File: config.mk
export PLATFORM = asap7
export DESIGN_NAME = pio_cmd_sequencer
export DESIGN_NICKNAME = d
export VERILOG_FILES = /design/src/rtl/pio_cmd_sequencer.sv
export SDC_FILE = /design/constraint.sdc
export NUM_CORES = 1
export LEC_CHECK = 0
export BUFFER_PORTS_ARGS = -buffer_cell BUFx2_ASAP7_75t_R
export CAP_MARGIN = 15
export CORE_AREA = 1.2 1.2 12.4 12.6
export CORNER = BC
export DETAILED_ROUTE_END_ITERATION = 8
export DIE_AREA = 0 0 13.6 13.8
export GPL_TIMING_DRIVEN = 0
export PLACE_DENSITY_LB_ADDON = 0.3
export SLEW_MARGIN = 20
export SYNTH_ARGS = -nofsm -noshare
export SYNTH_HDL_FRONTEND = slang
export SYNTH_SLANG_ARGS = --single-unit
File: constraint.sdc
# times in ps, capacitances in fF
create_clock -name clk_clk -period 570 [get_ports clk_clk]
set_input_delay 114 -clock clk_clk [delete_from_list [all_inputs] [get_ports clk_clk]]
set_output_delay 114 -clock clk_clk [all_outputs]
set_load 2 [all_outputs]
File: src/rtl/pio_cmd_sequencer.sv
// PIO command sequencer: latches a software instruction on a rising enable edge and
// runs it as a coprocessor-memory byte access or an accelerator start/done handshake.
module pio_cmd_sequencer #(
   parameter int ADDR_W      = 17,
   parameter int RD_LAT      = 2,
   parameter int TIMEOUT_CYC = 1000000
) (
   input  logic              clk_clk,
   input  logic              reset_reset_n,
   input  logic              enable,
   input  logic [28:0]       instruct,
   input  logic              mem_sel,
   output logic [3:0]        flags,
   output logic [7:0]        data_out,
   output logic [ADDR_W-1:0] mem_addr,
   output logic [7:0]        mem_wdata,
   output logic              mem_we,
   output logic              mem_re,
   output logic              mem_bank,
   input  logic [7:0]        mem_rdata,
   output logic              acc_start,
   output logic [3:0]        acc_op,
   output logic [7:0]        acc_param,
   input  logic              acc_done
);

   localparam int CNT_MAX = (TIMEOUT_CYC > RD_LAT) ? TIMEOUT_CYC : RD_LAT;
   localparam int CNT_W   = $clog2(CNT_MAX + 1);

   typedef enum logic [2:0] {
      S_IDLE,
      S_DECODE,
      S_MEM_RD,
      S_MEM_WR,
      S_ACC_WAIT,
      S_DONE
   } state_t;

   state_t              state_q;
   logic                enable_q;
   logic [28:0]         instr_q;
   logic                sel_q;
   logic [CNT_W-1:0]    cnt_q;
   logic                done_q;
   logic                error_q;
   logic                busy_q;
   logic                timeout_q;
   logic [7:0]          data_out_q;
   logic [ADDR_W-1:0]   mem_addr_q;
   logic [7:0]          mem_wdata_q;
   logic                mem_we_q;
   logic                mem_re_q;
   logic                mem_bank_q;
   logic                acc_start_q;
   logic [3:0]          acc_op_q;
   logic [7:0]          acc_param_q;
   logic                accept;

   // Only IDLE and DONE listen to software; a command in flight cannot be disturbed.
   assign accept = enable && !enable_q && (state_q == S_IDLE || state_q == S_DONE);

   always_ff @(posedge clk_clk or negedge reset_reset_n) begin
      if (!reset_reset_n) begin
         state_q     <= S_IDLE;
         enable_q    <= 1'b1;
         instr_q     <= '0;
         sel_q       <= 1'b0;
         cnt_q       <= '0;
         done_q      <= 1'b0;
         error_q     <= 1'b0;
         busy_q      <= 1'b0;
         timeout_q   <= 1'b0;
         data_out_q  <= '0;
         mem_addr_q  <= '0;
         mem_wdata_q <= '0;
         mem_we_q    <= 1'b0;
         mem_re_q    <= 1'b0;
         mem_bank_q  <= 1'b0;
         acc_start_q <= 1'b0;
         acc_op_q    <= '0;
         acc_param_q <= '0;
      end else begin
         enable_q    <= enable;
         mem_we_q    <= 1'b0;
         mem_re_q    <= 1'b0;
         acc_start_q <= 1'b0;
         case (state_q)
            S_IDLE, S_DONE: begin
               if (accept) begin
                  instr_q   <= instruct;
                  sel_q     <= mem_sel;
                  done_q    <= 1'b0;
                  error_q   <= 1'b0;
                  timeout_q <= 1'b0;
                  busy_q    <= 1'b1;
                  state_q   <= S_DECODE;
               end
            end
            S_DECODE: begin
               cnt_q <= '0;
               case (instr_q[3:0])
                  4'h1: begin
                     mem_re_q   <= 1'b1;
                     mem_addr_q <= ADDR_W'(instr_q[20:4]);
                     mem_bank_q <= sel_q;
                     state_q    <= S_MEM_RD;
                  end
                  4'h2: begin
                     mem_we_q    <= 1'b1;
                     mem_addr_q  <= ADDR_W'(instr_q[20:4]);
                     mem_wdata_q <= instr_q[28:21];
                     mem_bank_q  <= sel_q;
                     state_q     <= S_MEM_WR;
                  end
                  4'h3, 4'h4, 4'h5, 4'h6, 4'h7, 4'h8: begin
                     acc_start_q <= 1'b1;
                     acc_op_q    <= instr_q[3:0];
                     acc_param_q <= instr_q[28:21];
                     state_q     <= S_ACC_WAIT;
                  end
                  4'h0: begin
                     done_q  <= 1'b1;
                     busy_q  <= 1'b0;
                     state_q <= S_DONE;
                  end
                  4'hF: begin
                     data_out_q <= '0;
                     done_q     <= 1'b1;
                     busy_q     <= 1'b0;
                     state_q    <= S_DONE;
                  end
                  default: begin
                     error_q <= 1'b1;
                     done_q  <= 1'b1;
                     busy_q  <= 1'b0;
                     state_q <= S_DONE;
                  end
               endcase
            end
            S_MEM_WR: begin
               done_q  <= 1'b1;
               busy_q  <= 1'b0;
               state_q <= S_DONE;
            end
            S_MEM_RD: begin
               // cnt_q counts cycles since the read strobe; data is valid at RD_LAT.
               if (cnt_q == CNT_W'(RD_LAT)) begin
                  data_out_q <= mem_rdata;
                  done_q     <= 1'b1;
                  busy_q     <= 1'b0;
                  state_q    <= S_DONE;
               end else begin
                  cnt_q <= cnt_q + CNT_W'(1);
               end
            end
            S_ACC_WAIT: begin
               if (acc_done) begin
                  done_q  <= 1'b1;
                  busy_q  <= 1'b0;
                  state_q <= S_DONE;
               end else if (cnt_q == CNT_W'(TIMEOUT_CYC - 1)) begin
                  done_q    <= 1'b1;
                  error_q   <= 1'b1;
                  timeout_q <= 1'b1;
                  busy_q    <= 1'b0;
                  state_q   <= S_DONE;
               end else begin
                  cnt_q <= cnt_q + CNT_W'(1);
               end
            end
            default: state_q <= S_IDLE;
         endcase
      end
   end

   assign flags     = {timeout_q, busy_q, error_q, done_q};
   assign data_out  = data_out_q;
   assign mem_addr  = mem_addr_q;
   assign mem_wdata = mem_wdata_q;
   assign mem_we    = mem_we_q;
   assign mem_re    = mem_re_q;
   assign mem_bank  = mem_bank_q;
   assign acc_start = acc_start_q;
   assign acc_op    = acc_op_q;
   assign acc_param = acc_param_q;

endmodule
# Word-level counts from Yosys, hierarchy flattened
# Index checks and enable logic that the tools add are counted.
# totals
ramBits,0
rom_bits,0
mem_count,0
ff_bits,107
output_inout_bits,53
latchBits,0
inputBits,42
# op_classes
mul,0
magnitude_cmp,0
div_mod_pow,0
n_mux,35
bitwise_logic,0
n_reduce_logical,26
n_eq_ne,26
n_addsub,1
n_shift,0
# op_table
operator,count
$mux W20,3
$pmux W20 S3,1
$add A20 B1 Y20 const B,1
$eq A20 B2 Y1 const B,1
$eq A20 B20 Y1 const B,1
$mux W1,18
$eq A4 B3 Y1 const B,4
$mux W8,2
$ne A2 B2 Y1 const B,8
$pmux W8 S2,1
$pmux W3 S5,1
$mux W3,4
$pmux W1 S5,2
$reduce_and A5 Y1,2
$reduce_or A10 Y1,1
$pmux W3 S3,1
$eq A4 B2 Y1 const B,2
$eq A4 B4 Y1 const B,2
$reduce_and A2 Y1,4
$reduce_and A4 Y1,2
$reduce_or A8 Y1,1
$eq A3 B2 Y1 const B,2
$eq A3 B3 Y1 const B,2
$reduce_and A3 Y1,2
other kinds (16),20

# Longest topological paths before layout
# Gate-level depths: netlist (run 1).
# depth
ltp_word,5
depth_mapped,9
mapped_depth_nobuf,6

# Worst setup path after synthesis (run 1)
# OpenSTA, ideal clock, no wires.
# synth_timing
path_kind,flip-flop to flip-flop
from,reg cnt_q[0]
to,reg cnt_q[7]
path_slack_ps,338.7
required_ps,554.1
t_arrival_ps,215.4
path_stages_with_launch,8
path_buffers,1
synth_period_minus_slack_ps,231.3
cell_sequence,DFFASRHQNx1 > OR5x1 > NOR2x1 > AO31x2 > AOI211x1 > BUFx6f > OA21x2 > OAI22x1
# synth_via
elab_chain_cells,4
elab_cells_between_ends,10
classes_between,1 x add/sub; 4 x eq/ne; 4 x mux; 1 x reduce/logical
# synth_rtl
item,line,source
start: declaration,43,logic [CNT_W-1:0] cnt_q;
start signal: assignment,153,cnt_q <= cnt_q + CNT_W'(1);
start signal: assignment,168,cnt_q <= cnt_q + CNT_W'(1);
$add A20 B1 Y20,"153, 168",
$mux W20,161,end else if (cnt_q == CNT_W'(TIMEOUT_CYC - 1)) begin
$mux W20,157,if (acc_done) begin
$pmux W20 S3,87,case (state_q)
# Parallel ways exist; a longest one is shown, timed or not. The select of a mux whose other input is x is not followed.
# A chain may end at the register's enable or synchronous reset.

# Final worst setup path (run 1)
# Same ends and word-level chain as after synthesis.

==> results of run 1 <==
logic make-up (layout without fill, tap and decap cells):
kind of cell | Yosys count | count (layout) | synth area share [%]
and+or+nand+nor | 155 | 155 | 19.0
DFF | 107 | 107 | 53.4
buffers and inverters | 109 | 221 | 8.10
xor gates and xnor gates | 3 | 3 | 0.634
other | 1 | 107 | 0.0576
AOI/OAI and AO/OA | 137 | 137 | 18.8
worst max-delay path by stage:
stage	start	to	slack, ps	cells past startpoint
floorplan	cnt_q[0]$_DFFE_PN0P_	cnt_q[7]$_DFFE_PN0P_	339	7
global placement	reset_reset_n	enable_q$_DFF_PN1_	271	1
detailed placement	acc_done	cnt_q[16]$_DFFE_PN0P_	318	6
CTS	cnt_q[0]$_DFFE_PN0P_	cnt_q[7]$_DFFE_PN0P_	314	7
global route	cnt_q[0]$_DFFE_PN0P_	cnt_q[7]$_DFFE_PN0P_	303	7
finish	cnt_q[0]$_DFFE_PN0P_	cnt_q[7]$_DFFE_PN0P_	313	7
synth_stat cells, types with 3 or more instances:
cell                     count
AO21x1_ASAP7_75t_R          55
NOR2x1_ASAP7_75t_R          49
OR4x1_ASAP7_75t_R            5
AND4x2_ASAP7_75t_R           3
OR5x1_ASAP7_75t_R            3
NAND2x1_ASAP7_75t_R         31
AO21x2_ASAP7_75t_R           3
BUFx6f_ASAP7_75t_R           5
OA21x2_ASAP7_75t_R          35
BUFx2_ASAP7_75t_R           24
INVx1_ASAP7_75t_R           76
AND3x1_ASAP7_75t_R          30
AND5x1_ASAP7_75t_R           4
OAI22x1_ASAP7_75t_R          3
BUFx3_ASAP7_75t_R            4
AOI21x1_ASAP7_75t_R         27
OR2x2_ASAP7_75t_R            3
AND4x1_ASAP7_75t_R          10
OR3x1_ASAP7_75t_R            4
AND2x2_ASAP7_75t_R           8
OAI21x1_ASAP7_75t_R          5
DFFASRHQNx1_ASAP7_75t_R    107
routing by layer:
metal	wire length (um)	GRT usage [%]	vias up
M5	69	3.37	2
M4	163	2.36	69
M7	0	0	-
M1	-	-	1995
M6	0	0	2
M2	490	22.1	2889
M3	730	19.4	365
through the flow:
stage          instance area, um^2  utilization (%)
6_report                      92.7             75.3
5_1_grt                       92.7             75.3
4_1_cts                       92.7             75.3
3_5_place_dp                  90.5             73.5
3_3_place_gp                  89.8             72.9
2_1_floorplan                 80.6                -
where the power goes:
group	switching (W)	leakage, nW	internal, W	total, W
clock network	0.0000990	1.47	0.0000653	0.000164
logic	0.000349	29.1	0.000307	0.000656
registers	0.0000683	12.1	0.000405	0.000474
total	0.000516	42.6	0.000778	0.00129
final cells by class:
| type | count | area [um^2] |
|---|---|---|
| Fill cell | 611 | 30.4 |
| Multi-Input combinational cell | 295 | 29.2 |
| Tap cell | 82 | 2.39 |
| Timing Repair Buffer | 96 | 7.51 |
| Clock buffer | 11 | 1.33 |
| Buffer | 33 | 2.83 |
| Tie cell | 107 | 4.68 |
| Inverter | 76 | 3.32 |
| Clock inverter | 5 | 0.919 |
| Sequential cell | 107 | 40.6 |
state kept, by name (all words and copies together) (netlist names):
signal	flops
mem_we	1
error_q	1
sel_q	1
state_q	3
mem_wdata	8
mem_bank	1
instr_q	29
done_q	1
data_out	8
mem_addr	17
enable_q	1
acc_op	4
mem_re	1
timeout_q	1
cnt_q	20
busy_q	1
acc_param	8
acc_start	1
==> results.md, run 1 <==
Min path:
- The hold path endpoint is timeout_q$_DFFE_PN0P_.
- Along the worst hold path, the cell count comes to 1.
- The worst hold path belongs to the class flop to flop.
- The startpoint of the worst hold path is timeout_q$_DFFE_PN0P_.

Logic synthesis:
- For this run, the leading register cell type out of synthesis is DFFASRHQNx1_ASAP7_75t_R.
- The number of unique standard cell types used by synthesis is 35.
- The synthesized area divided by synthesized cell count is 0.148 um^2.
- Counting flops and latches in the post-synthesis netlist gives ~110.
- Of all flip-flops after synthesis, the portion carrying an async set or reset was 100%.
- The total standard cell area after synthesis is 75.9 um^2.
- By area the synthesized netlist is led by DFFASRHQNx1_ASAP7_75t_R (53%), AO21x1_ASAP7_75t_R (6.3%), NOR2x1_ASAP7_75t_R (5.6%), OA21x2_ASAP7_75t_R (4.7%), INVx1_ASAP7_75t_R (4.4%).
- The number of standard cells after synthesis is 512.
- The largest total area in the synthesized netlist belongs to DFFASRHQNx1_ASAP7_75t_R.
- The synthesized design devotes to its leading area cell type a little over half of total area.
- The Yosys warning count is 1.
- Summing the sequential cell areas from Yosys gives a little over half of the chip area.

Worst setup path:
- For the worst setup path, the data required time is 606 ps.
- The maximum cell stage delay along the critical path is around 60 ps.
- Traced cell by cell, the critical path runs through OR5x1 > NOR2x1 > AO31x2 > AOI211x1 > BUFx6f > OA21x2 > OAI22x1.
- The family with the most delay on the worst path is compound AO/OA/AOI/OAI gates.
- The slowest library cell on the worst path is DFFASRHQNx1_ASAP7_75t_R.
- The number of buffers and inverters on the critical path is 1.
- Of all nets on the critical path, the largest fanout is 10.
- The startpoint type of the worst setup path is a flop.
- STA puts the critical path data arrival time at 293 ps.
- The worst-case reg-to-reg path depth is 7.
- The worst register-to-register path has a setup slack of 313 ps.
- The category of the critical setup timing path is flop to flop.
- The element type at the critical path end is a flop.
- The worst register-to-register path begins at cnt_q[0]$_DFFE_PN0P_.
- The endpoint identified for the worst register-to-register timing path is cnt_q[7]$_DFFE_PN0P_.

Final layout:
- The finished layout holds 812 standard cells, fillers aside.
- Relative to the synthesized area, the layout overhead comes to 22.1%.
- The final antenna diode count is 0.
- The library cells used most frequently in the layout, excluding fill and tap cells, are BUFx2_ASAP7_75t_R (117), DFFASRHQNx1_ASAP7_75t_R (107), TIEHIx1_ASAP7_75t_R (107).
- The final layout contains 767 nets.
- Cells with a size suffix above 1 make up 28.4% of the layout.
- The library cell used most frequently in the layout, excluding fill and tap cells, is BUFx2_ASAP7_75t_R.

Global route:
- Global routing consumed, over all layers together, 9.59% of the routing resources.
- For this run the aggregate overflow at the end of global routing stands at 0.
- The wire length of the first global-routing pass is 2370 um.
- Entering global routing, the biggest net connects 52 pins.
- The via count of the first global-routing pass is 4935.

Detailed routing:
- The first-iteration detailed-routing DRC count is 130.
- The final route contains 5322 vias.
- The number of vias per cell after detailed routing is 6.55.
- The iteration count of the initial detailed-routing pass is 4.
- The routed length per placed instance is 1.79 um.
- The detail route stage leaves a number of antenna-violating nets equal to 0.
- The total DRC errors in the routed layout is 0.
- The routed design has 1450 um of wire.

Outcome:
- The run finished with clean final reports.

Clocking:
- The deepest level of the CTS H-tree is 3.
- The clock latency at the later pin of the worst-skew pair is 50 ps.
- In this run the deepest clock path goes through 2 buffers.
- The CTS sink count is 107.
- The clock-pin slew on the worst setup and hold paths is 23 ps.
- The number of buffers inserted by post-CTS setup repair is 0.
- The hold-fix buffer count after cts is 0.
- TritonCTS built the clock tree.
- The number of clock buffers added by TritonCTS is 9.
- The cell chosen for the clock root is BUFx4_ASAP7_75t_R.
- The number of gates given a new drive strength after cts is 0.

Floorplan:
- The die covers 188 um^2.
- The number of ports placed on the die boundary is 95.
- The die boundary width is 13.6 um.
- The number of placement rows is approximately 40.
- The placeable core region is 123 um^2.
- The initial core utilization is 61.7%.
- The die span in y is roughly 14 um.

STA:
- Setup violations remaining at the end of the flow were counted as 0.
- Setup repair after global routing left no endpoint under its margin.
- The worst relative slew slack is 64.5%.
- The worst-margin pin slew is around 110 ps.
- The final hold violation count is 0.
- For the final routed database, the setup TNS stands at 0 ps.
- The shortest period the worst path allows is 257 ps.
- After layout, the worst path uses a little under half of the clock period.
- The smallest setup slack after layout is roughly 310 ps.
- The clock arrives with 3.55 ps of skew.
- Across all hold checks on the routed design, the worst slack comes to 38.3 ps.
- Static timing analysis puts the maximum clock frequency at just under 4000 MHz.
- The final number of max-transition violations was 0.

Placement:
- The count of port buffers added during placement is 94.
- The cell total after placement is 796.
- The worst setup timing slack at the placement stage is 318 ps.
- The HPWL after detailed placement is 1130 um.
- Routability-driven placement finished with a final weighted congestion of between 0.5 and 0.6.

Power and ir drop:
- Power spread over the standard cell area amounts to 14000 nW/um^2.
- For this design the static power due to leakage is 42.6 nW.
- The highest ir drop seen on vdd is approximately 7.3 mV.
- The total power of the final layout is about 0.0013 W.

Flow run:
- The tool flagged a number of max-cap violations equal to 0.
Note: power is estimated with default switching activity, not from simulation.
==> inputs of run 2 (changes only) <==
--- a/config.mk
+++ b/config.mk
@@ -5,12 +5,13 @@
 export SDC_FILE = /design/constraint.sdc
 export NUM_CORES = 1
 export LEC_CHECK = 0
+export ABC_AREA = 1
 export BUFFER_PORTS_ARGS = -buffer_cell BUFx2_ASAP7_75t_R
 export CAP_MARGIN = 15
-export CORE_AREA = 1.2 1.2 12.4 12.6
+export CORE_AREA = 1.2 1.2 13.5 13.7
 export CORNER = BC
 export DETAILED_ROUTE_END_ITERATION = 8
-export DIE_AREA = 0 0 13.6 13.8
+export DIE_AREA = 0 0 14.7 14.9
 export GPL_TIMING_DRIVEN = 0
 export PLACE_DENSITY_LB_ADDON = 0.3
 export SLEW_MARGIN = 20
==> constraint.sdc (replaced) <==
# times in ps, capacitances in fF
create_clock -name clk_clk -period 260 [get_ports clk_clk]
set_input_delay 52 -clock clk_clk [delete_from_list [all_inputs] [get_ports clk_clk]]
set_output_delay 52 -clock clk_clk [all_outputs]
set_load 2 [all_outputs]
==> run 2 against run 1 <==
  * Register-to-register slack lost 300 ps
  * Routed wire length grew 6.4%
  * Flip-flop and latch count is the same
  * Global-route usage shrank 0.71 points
  * Critical endpoint unchanged
  * Hold slack lost 31 ps
  * First-iteration DRC count shrank 17%
  * Clock skew shrank 0.095 ps
  * Cell area grew 12%
  * Cell count grew 13%
  * Non-clock buffer count is the same
  * Sequential power grew 130%
  * Die area grew 17%
==> results.md, run 2 <==
Min path:
- The worst hold path belongs to the class input pin to asynchronous set/reset pin.

Placement:
- Buffers placed on the I/O ports in this run total 94.
- Summed over all nets, the half-perimeter wirelength after detailed placement is around 1200 um.
- At the end of routability-driven placement, the weighted congestion stood at 0.564.
- After detailed placement, the design holds a cell count of 895.
- Timing analysis after detailed placement gives a worst setup slack of 13.9 ps.

Floorplan:
- The initial core utilization is 57.8%.
- The number of placement rows is 45.
- The die is roughly 15 um wide.
- From bottom edge to top edge, the die measures 14.9 um.
- After floorplanning, the core was sized to cover 149 um^2.
- During I/O placement, the number of pins put on the boundary was 95.
- The floorplan step defined a die boundary enclosing ~220 um^2.

Detailed routing:
- The count of antenna-violating nets left after detailed routing is 0.
- The number of vias after detailed routing is 5694.
- The number of vias per cell after detailed routing is 6.22.
- Dividing the detail-routed wire length by the instance count gives 1.69 um.
- The wire length after detailed routing is 1550 um.
- The total DRC errors in the routed layout is 0.
- The first-iteration detailed-routing DRC count is 108.
- Before antenna repair, the detailed router went through 3 iterations.

STA:
- The final number of max-transition violations is 0.
- The largest clock skew in the final design is 3.46 ps.
- Setup violations remaining at the end of the flow were counted as 0.
- At the pin with the least slew margin, the transition time is 88.3 ps.
- Static timing analysis puts the maximum clock frequency at 4000 MHz.
- For the finished layout, the period the worst path requires is 250 ps.
- The smallest hold slack is 7.72 ps.
- The worst path meets setup with 10.2 ps of slack.
- Dividing the final minimum period by the clock period gives 96.1%.
- The final hold violation count was 0.
- The final total negative setup slack is 0 ps.
- Setup repair after global routing left no endpoint under its margin.
- The worst relative slew slack is 72.4%.

Flow run:
- Max-cap violations in this run came to 0.

Worst setup path:
- Along the worst path, the maximum fanout reaches 10.
- The endpoint required time on the critical path is a little under 300 ps.
- The startpoint type of the worst setup path is a flop.
- The critical path starts at cnt_q[1]$_DFFE_PN0P_.
- Data on the critical path arrives at its endpoint at 288 ps.
- The worst setup path is captured at a flop.
- The critical path is of the flop to flop type.
- The worst register-to-register path begins at cnt_q[1]$_DFFE_PN0P_.
- Across all register-to-register paths, the minimum setup slack is between 10 and 15 ps.

Final layout:
- The largest register by flop count is instr_q.
- The number of nets in the final layout is 864.
- The share of post-route cells with drive strength above 1 is 28.1%.
- The multi-input gate area in the final layout is 38.0 um^2.
- In the layout the commonest cells are BUFx2_ASAP7_75t_R (107), DFFASRHQNx1_ASAP7_75t_R (107), TIEHIx1_ASAP7_75t_R (107).
- The register with the most flip-flops in the layout has 29 of them.
- The synthesis-to-finish area growth is 20.2%.
- The repair_antennas step left the layout with diodes totalling 0.
- Excluding fillers, the count of instances in the completed layout stands at 916.
- The total area of sequential cells is 40.6 um^2.
- The filler cells instantiated in the layout total 745.

Logic synthesis:
- The synthesized area divided by synthesized cell count is roughly 0.14 um^2.
- The number of unique standard cell types used by synthesis is 33.
- The synthesized design devotes to its leading area cell type 47.1% of total area.
- The dominant cell by count in the synthesized netlist is DFFASRHQNx1_ASAP7_75t_R.
- The fraction of synthesis flops using an asynchronous set or reset pin is 100%.
- By area the synthesized netlist is led by DFFASRHQNx1_ASAP7_75t_R (47%), NOR2x1_ASAP7_75t_R (8.7%), AO21x1_ASAP7_75t_R (6.7%), NAND2x2_ASAP7_75t_R (5.4%), NAND2x1_ASAP7_75t_R (5.0%).
- The synthesized design spends more area on one cell type than any other, namely DFFASRHQNx1_ASAP7_75t_R.
- The number of synthesized register bits is approximately 110.
- Of the synthesized area, sequential elements account for 47.1%.
- After synthesis, the most frequently instantiated cells are DFFASRHQNx1_ASAP7_75t_R (107), INVx1_ASAP7_75t_R (94), NOR2x1_ASAP7_75t_R (86).
- The Yosys warning count is 1.
- The commonest register cell after synthesis is DFFASRHQNx1_ASAP7_75t_R.
- Synthesis produced approximately 600 cells.
- The mapped netlist covers 86.1 um^2.

Power and ir drop:
- The power per unit of standard cell area is 28400 nW/um^2.
- The highest ir drop seen on vdd is 7.78 mV.
- The leakage power of the design is between 50 and 60 nW.
- The total power of the final layout is 0.00294 W.

Clocking:
- TritonCTS created 9 clock buffers.
- The maximum number of buffers from clock root to sink is 2.
- Clock latency on the worst-skew pair, taken at its later pin, is slightly above 50 ps.
- The clock tree from TritonCTS is built.
- The deepest level of the CTS H-tree is 3.
- The CTS sink count is 107.
- In this run the clock root is driven by a BUFx4_ASAP7_75t_R.
- The clock-pin slew on the worst setup and hold paths is 23 ps.

Outcome:
- The run finished with clean final reports.

Global route:
- The first global-routing pass estimated 2580 um of wire.
- The leftover overflow at the end of global routing is 0.
- The via count of the first global-routing pass came to between 5000 and 6000.
- The maximum number of pins on one net before global-route repair is 47.
- Across every metal layer, demand over resource in global routing totals 8.88%.
-- run 2: changes by cell type after synthesis, moves of 10 or more --
| cell | change |
|---|---|
| AND3x1_ASAP7_75t_R | -13 |
| AO21x1_ASAP7_75t_R | +11 |
| AOI21x1_ASAP7_75t_R | -12 |
| BUFx2_ASAP7_75t_R | -11 |
| INVx1_ASAP7_75t_R | +18 |
| NAND2x1_ASAP7_75t_R | +18 |
| NAND2x2_ASAP7_75t_R | +30 |
| NOR2x1_ASAP7_75t_R | +37 |
| NOR2x2_ASAP7_75t_R | +10 |
| OA21x2_ASAP7_75t_R | -21 |
| OAI21x1_ASAP7_75t_R | +23 |
-- run 2: worst paths after layout --
| path | to | cells after the start |
|---|---|---|
| worst max-delay path | cnt_q[7]$_DFFE_PN0P_ | 11 |
| worst min-delay path | data_out[2]$_DFFE_PN0P_ | 1 |
| worst max register to register | cnt_q[7]$_DFFE_PN0P_ | 11 |
| worst min register to register | data_out[3]$_DFFE_PN0P_ | 1 |
| max in group asynchronous | instr_q[5]$_DFFE_PN0P_ | 3 |
| min in group clk_clk | instr_q[26]$_DFFE_PN0P_ | 2 |
-- run 2: critical path: stages (launching register included) --
cell	delay, ps
DFFASRHQNx1_ASAP7_75t_R	62
INVx4_ASAP7_75t_R	10
NAND2x2_ASAP7_75t_R	14
NOR2x2_ASAP7_75t_R	13
NAND3x2_ASAP7_75t_R	12
NOR2x2_ASAP7_75t_R	15
AOI21x1_ASAP7_75t_R	30
INVx5_ASAP7_75t_R	18
NOR2x2_ASAP7_75t_R	17
BUFx12f_ASAP7_75t_R	21
NAND2x2_ASAP7_75t_R	9
NAND2x2_ASAP7_75t_R	7
-- run 2: cells by family after synthesis --
group	share of synthesized area [%]
xor+xnor	1.68
flops	47.1
simple gates	26.6
other cells	0.0508
compound gates	15.8
buf+inv	8.75
-- run 2: area by class of cell --
class                      instances  area share [%]
tap                               90            2.54
tie                              107            4.52
buffer                            27            2.61
sequential                       107            39.2
inverter                         105            4.68
timing repair buffer             102            7.75
clock inverter                     5           0.958
multi-input combinational        363            36.7
clock buffer                      10            1.06
-- run 2: where the power goes --
group	internal (W)	switching [W]
clock	0.000120	0.000225
combinational	0.000641	0.000890
sequential	0.000897	0.000168
total	0.00166	0.00128
-- run 2: per-layer routing --
layer	track usage (%)	routed length [um]
M7	0	0
M6	0	0
M5	3.04	58
M4	2.58	163
M3	17.9	783
M2	19.9	539
-- run 2: timing repair --
item                                    4_1_cts  5_1_grt
endpoints found under the setup margin        0        9
hold endpoints to repair                      1        0
setup buffers                                 0        5
resized for setup                             0        0
hold buffers                                  1        0
-- run 2: through the flow --
step                area [um^2]  util, %
floorplan                  90.7        -
detailed placement          101     67.7
CTS                         103     69.2
global route                103     69.5
global placement            100     67.3
finish                      103     69.5
==> inputs of run 3 (changes only) <==
==> constraint.sdc (replaced) <==
# times in ps, capacitances in fF
create_clock -name clk_clk -period 260 [get_ports clk_clk]
set_input_delay 26 -clock clk_clk [delete_from_list [all_inputs] [get_ports clk_clk]]
set_output_delay 26 -clock clk_clk [all_outputs]
set_load 2 [all_outputs]
==> run 3 against run 2 <==
  * Cell area rose by 5.3%
  * Sequential power barely moved
  * Global-route usage rose by 0.59 points
  * Highest routed layer unchanged
  * Maximum frequency rose by 0.36%
==> results.md, run 3 (synthesized netlist as in run 2, its figures left out) <==
Worst setup path:
- The startpoint of the worst-slack reg-to-reg timing path is cnt_q[1]$_DFFE_PN0P_.
- The slowest library cell on the worst path is DFFASRHQNx1_ASAP7_75t_R.
- The endpoint required time on the critical path is 299 ps.
- STA classifies the critical path startpoint as a flop.
- The number of buffers and inverters on the critical path is 3.
- STA puts the critical path data arrival time at 288 ps.
- The family with the most delay on the worst path is simple AND/OR/NAND/NOR gates.
- By startpoint and endpoint, the worst setup path is classified as flop to flop.
- The maximum cell stage delay along the critical path is 62 ps.
- Counting cells, the worst reg-to-reg path comes to 11.
- The setup check on the worst reg-to-reg path leaves a slack of ~11 ps.
- The end of the worst register-to-register path is cnt_q[8]$_DFFE_PN0P_.
- The worst setup path is captured at a flop.
- Along the worst path, the maximum fanout reaches 10.
- Walking the worst path, the cells encountered are INVx4 > NAND2x2 > NOR2x2 > NAND3x2 > NOR2x2 > AOI21x1 > INVx5 > NOR2x2 > BUFx12f > NAND2x2 > NAND2x2.

Detailed routing:
- The number of vias after detailed routing is around 6000.
- The detailed router put a total of approximately 570 um of wire on M2.
- The routed length per placed instance is 1.65 um.
- The amount of wire on M3 after detailed routing is approximately 860 um.
- In the routed layout, each cell is associated on average with a via count of around 6.0.
- The wire length after detailed routing is 1640 um.
- Detailed routing placed a total of 146 um of wire on M4.
- The detailed router finished its first iteration with about 120 violations.
- The iteration count of the initial detailed-routing pass is 3.
- The count of antenna-violating nets left after detailed routing is 0.
- The total DRC errors in the routed layout is 0.

Power and ir drop:
- The net switching share of the total power is between 40% and 50%.
- Of the total power, the clock network draws 11.6%.
- The highest ir drop seen on vdd is 7.76 mV.
- The internal cell power is around 0.0017 W.
- The power per unit of standard cell area is around 27000 nW/um^2.
- The share of total power in combinational logic is between 50 and 60%.
- Summed over all cells, the static leakage comes to 53.9 nW.
- The share of total power in sequential cells is 35.9%.
- The net switching power is 0.00130 W.

Min path:
- The worst hold path terminates at state_q[2]$_DFFE_PN0P_.
- The worst hold path cell count is 4.
- The min-delay analysis places its worst path in the category input pin to flop.
- The startpoint of the worst hold path is acc_done.

Floorplan:
- Once the floorplan was initialized, standard cells occupied between 50% and 60% of the core.
- The die covers about 220 um^2.
- The number of ports placed on the die boundary is 95.
- The die span in y is 14.9 um.
- The die boundary width is 14.7 um.
- The number of placement rows is between 40 and 50.
- The total area inside the core boundary comes to 149 um^2.

Clocking:
- The CTS sink count is approximately 110.
- In this run the clock root is driven by a BUFx4_ASAP7_75t_R.
- The H-tree was split into 3 levels.
- The clock tree from TritonCTS is built.
- The TritonCTS buffer count is 9.
- The later pin in the worst-skew pair is clocked with a latency of 51 ps.
- The clock-pin slew on the worst setup and hold paths is between 20 and 25 ps.
- The number of gates given a new drive strength after cts is 0.
- The clock passes through at most 2 buffers.

Final layout:
- The fill cell instance count of the final layout is 689.
- In the layout the commonest cells are BUFx2_ASAP7_75t_R (184), DFFASRHQNx1_ASAP7_75t_R (107), TIEHIx1_ASAP7_75t_R (107).
- At the end of the flow, the number of nets in the layout was 940.
- The number of antenna diodes in the final layout is 0.
- The largest register by flop count is instr_q.
- The share of post-route cells with drive strength above 1 is 34.1%.
- The final standard cell utilization of the core is 73.2%.
- The library cell used most frequently in the layout, excluding fill and tap cells, is BUFx2_ASAP7_75t_R.
- The register with the most flip-flops in the layout has 29 of them.
- From synthesis to final layout, the design area changed by 26.6%.
- The final design area excluding fillers is 109 um^2.

Placement:
- The final estimated routing congestion in global placement is approximately 0.56.
- The count of port buffers added during placement is 94.
- The HPWL after detailed placement is ~1200 um.
- Summing all placed instances gives a cell area of 101 um^2.

STA:
- The final total negative setup slack is 0 ps.
- The worst-margin pin slew is ~110 ps.
- The setup violation total in the final timing report is 0.
- The final number of max-transition violations is 0.
- On the final layout, the worst clock skew is 3.69 ps.
- The shortest period the worst path allows is around 250 ps.
- The final hold violation count is 0.
- Of the available clock period, the critical path in the final layout requires 95.7%.
- Timing would allow up to 4020 MHz.
- Headroom to the max-slew limit came out at 64.4%.
- Setup repair after global routing left no endpoint under its margin.

Flow run:
- The number of maximum-capacitance constraint violations is 0.

Global route:
- The wire length of the first global-routing pass is between 2000 and 3000 um.
- The total overflow left after global routing is 0.
- Entering global routing, the biggest net connects 47 pins.
- The via count of the first global-routing pass is 5966.
- In the global route stage, overall resource usage came out at 9.47%.

Outcome:
- The flow ran to the end, and the final reports show no timing, DRC or antenna violations.
run 3: changes by cell type in the layout (fill, tap and decap cells not counted), sizes merged:
cell,delta
BUF,+76
run 3: metal layers:
layer,up-vias,part of all wire (%),GRT usage (%)
M7,-,0,0
M6,0,0,0
M5,0,3.5,2.99
M4,61,8.9,2.45
M3,307,52,20.0
M2,3268,35,20.6
M1,2343,-,-
run 3: through the flow:
step | std cells | total power, W | hold slack (ps) | setup WS [ps]
after floorplan | 709 | 0.00230 | 0.208 | 34.2
after global placement | 893 | 0.00260 | 28.1 | 15.6
after detailed placement | 895 | 0.00262 | 28.3 | 13.9
after CTS | 988 | 0.00298 | 2.09 | 9.67
after global routing | 992 | 0.00308 | 1.76 | 1.69
final | 992 | 0.00297 | 4.08 | 11.1
run 3: worst reg2reg max path, delay by kind of cell (launching register included):
kind / cells / stage delay [ps]
AND/OR/NAND/NOR: 7 / 93
buffers and inverters: 3 / 51
flip-flops: 1 / 62
AO/OA/AOI/OAI: 1 / 30
run 3: cell type report:
type,instances,area [um^2],share of cell area [%]
Multi-Input combinational cell,363,38.0,34.8
Clock buffer,10,1.09,1.00
Clock inverter,5,0.991,0.910
Tap cell,90,2.62,2.41
Tie cell,107,4.68,4.29
Buffer,27,2.70,2.47
Timing Repair Buffer,178,13.5,12.4
Inverter,105,4.84,4.44
Sequential cell,107,40.6,37.2
run 3: worst max path at each step:
stage | slack [ps] | endpoint | from | depth (start not counted)
after floorplan | 34 | cnt_q[1]$_DFFE_PN0P_ | cnt_q[10]$_DFFE_PN0P_ | 10
after global placement | 16 | cnt_q[7]$_DFFE_PN0P_ | cnt_q[10]$_DFFE_PN0P_ | 10
after detailed placement | 14 | cnt_q[1]$_DFFE_PN0P_ | cnt_q[10]$_DFFE_PN0P_ | 10
after CTS | 10 | cnt_q[1]$_DFFE_PN0P_ | cnt_q[10]$_DFFE_PN0P_ | 10
after global routing | 2 | cnt_q[6]$_DFFE_PN0P_ | cnt_q[4]$_DFFE_PN0P_ | 10
final | 11 | cnt_q[8]$_DFFE_PN0P_ | cnt_q[1]$_DFFE_PN0P_ | 11
run 3: power by group through the flow:
stage / Combinational, W / Clock [W] / Sequential (W)
final: 0.00156 / 0.000346 / 0.00107
after global routing: 0.00163 / 0.000367 / 0.00108
after CTS: 0.00156 / 0.000349 / 0.00107
after detailed placement: 0.00153 / 0 / 0.00108
after global placement: 0.00152 / 0 / 0.00108
after floorplan: 0.00124 / 0 / 0.00107
run 3: what timing repair did:
action | in CTS | in global routing
hold buffers | 78 | 0
endpoints found under the hold margin | 73 | 0
setup buffers | 0 | 4
endpoints found under the setup margin | 0 | 9
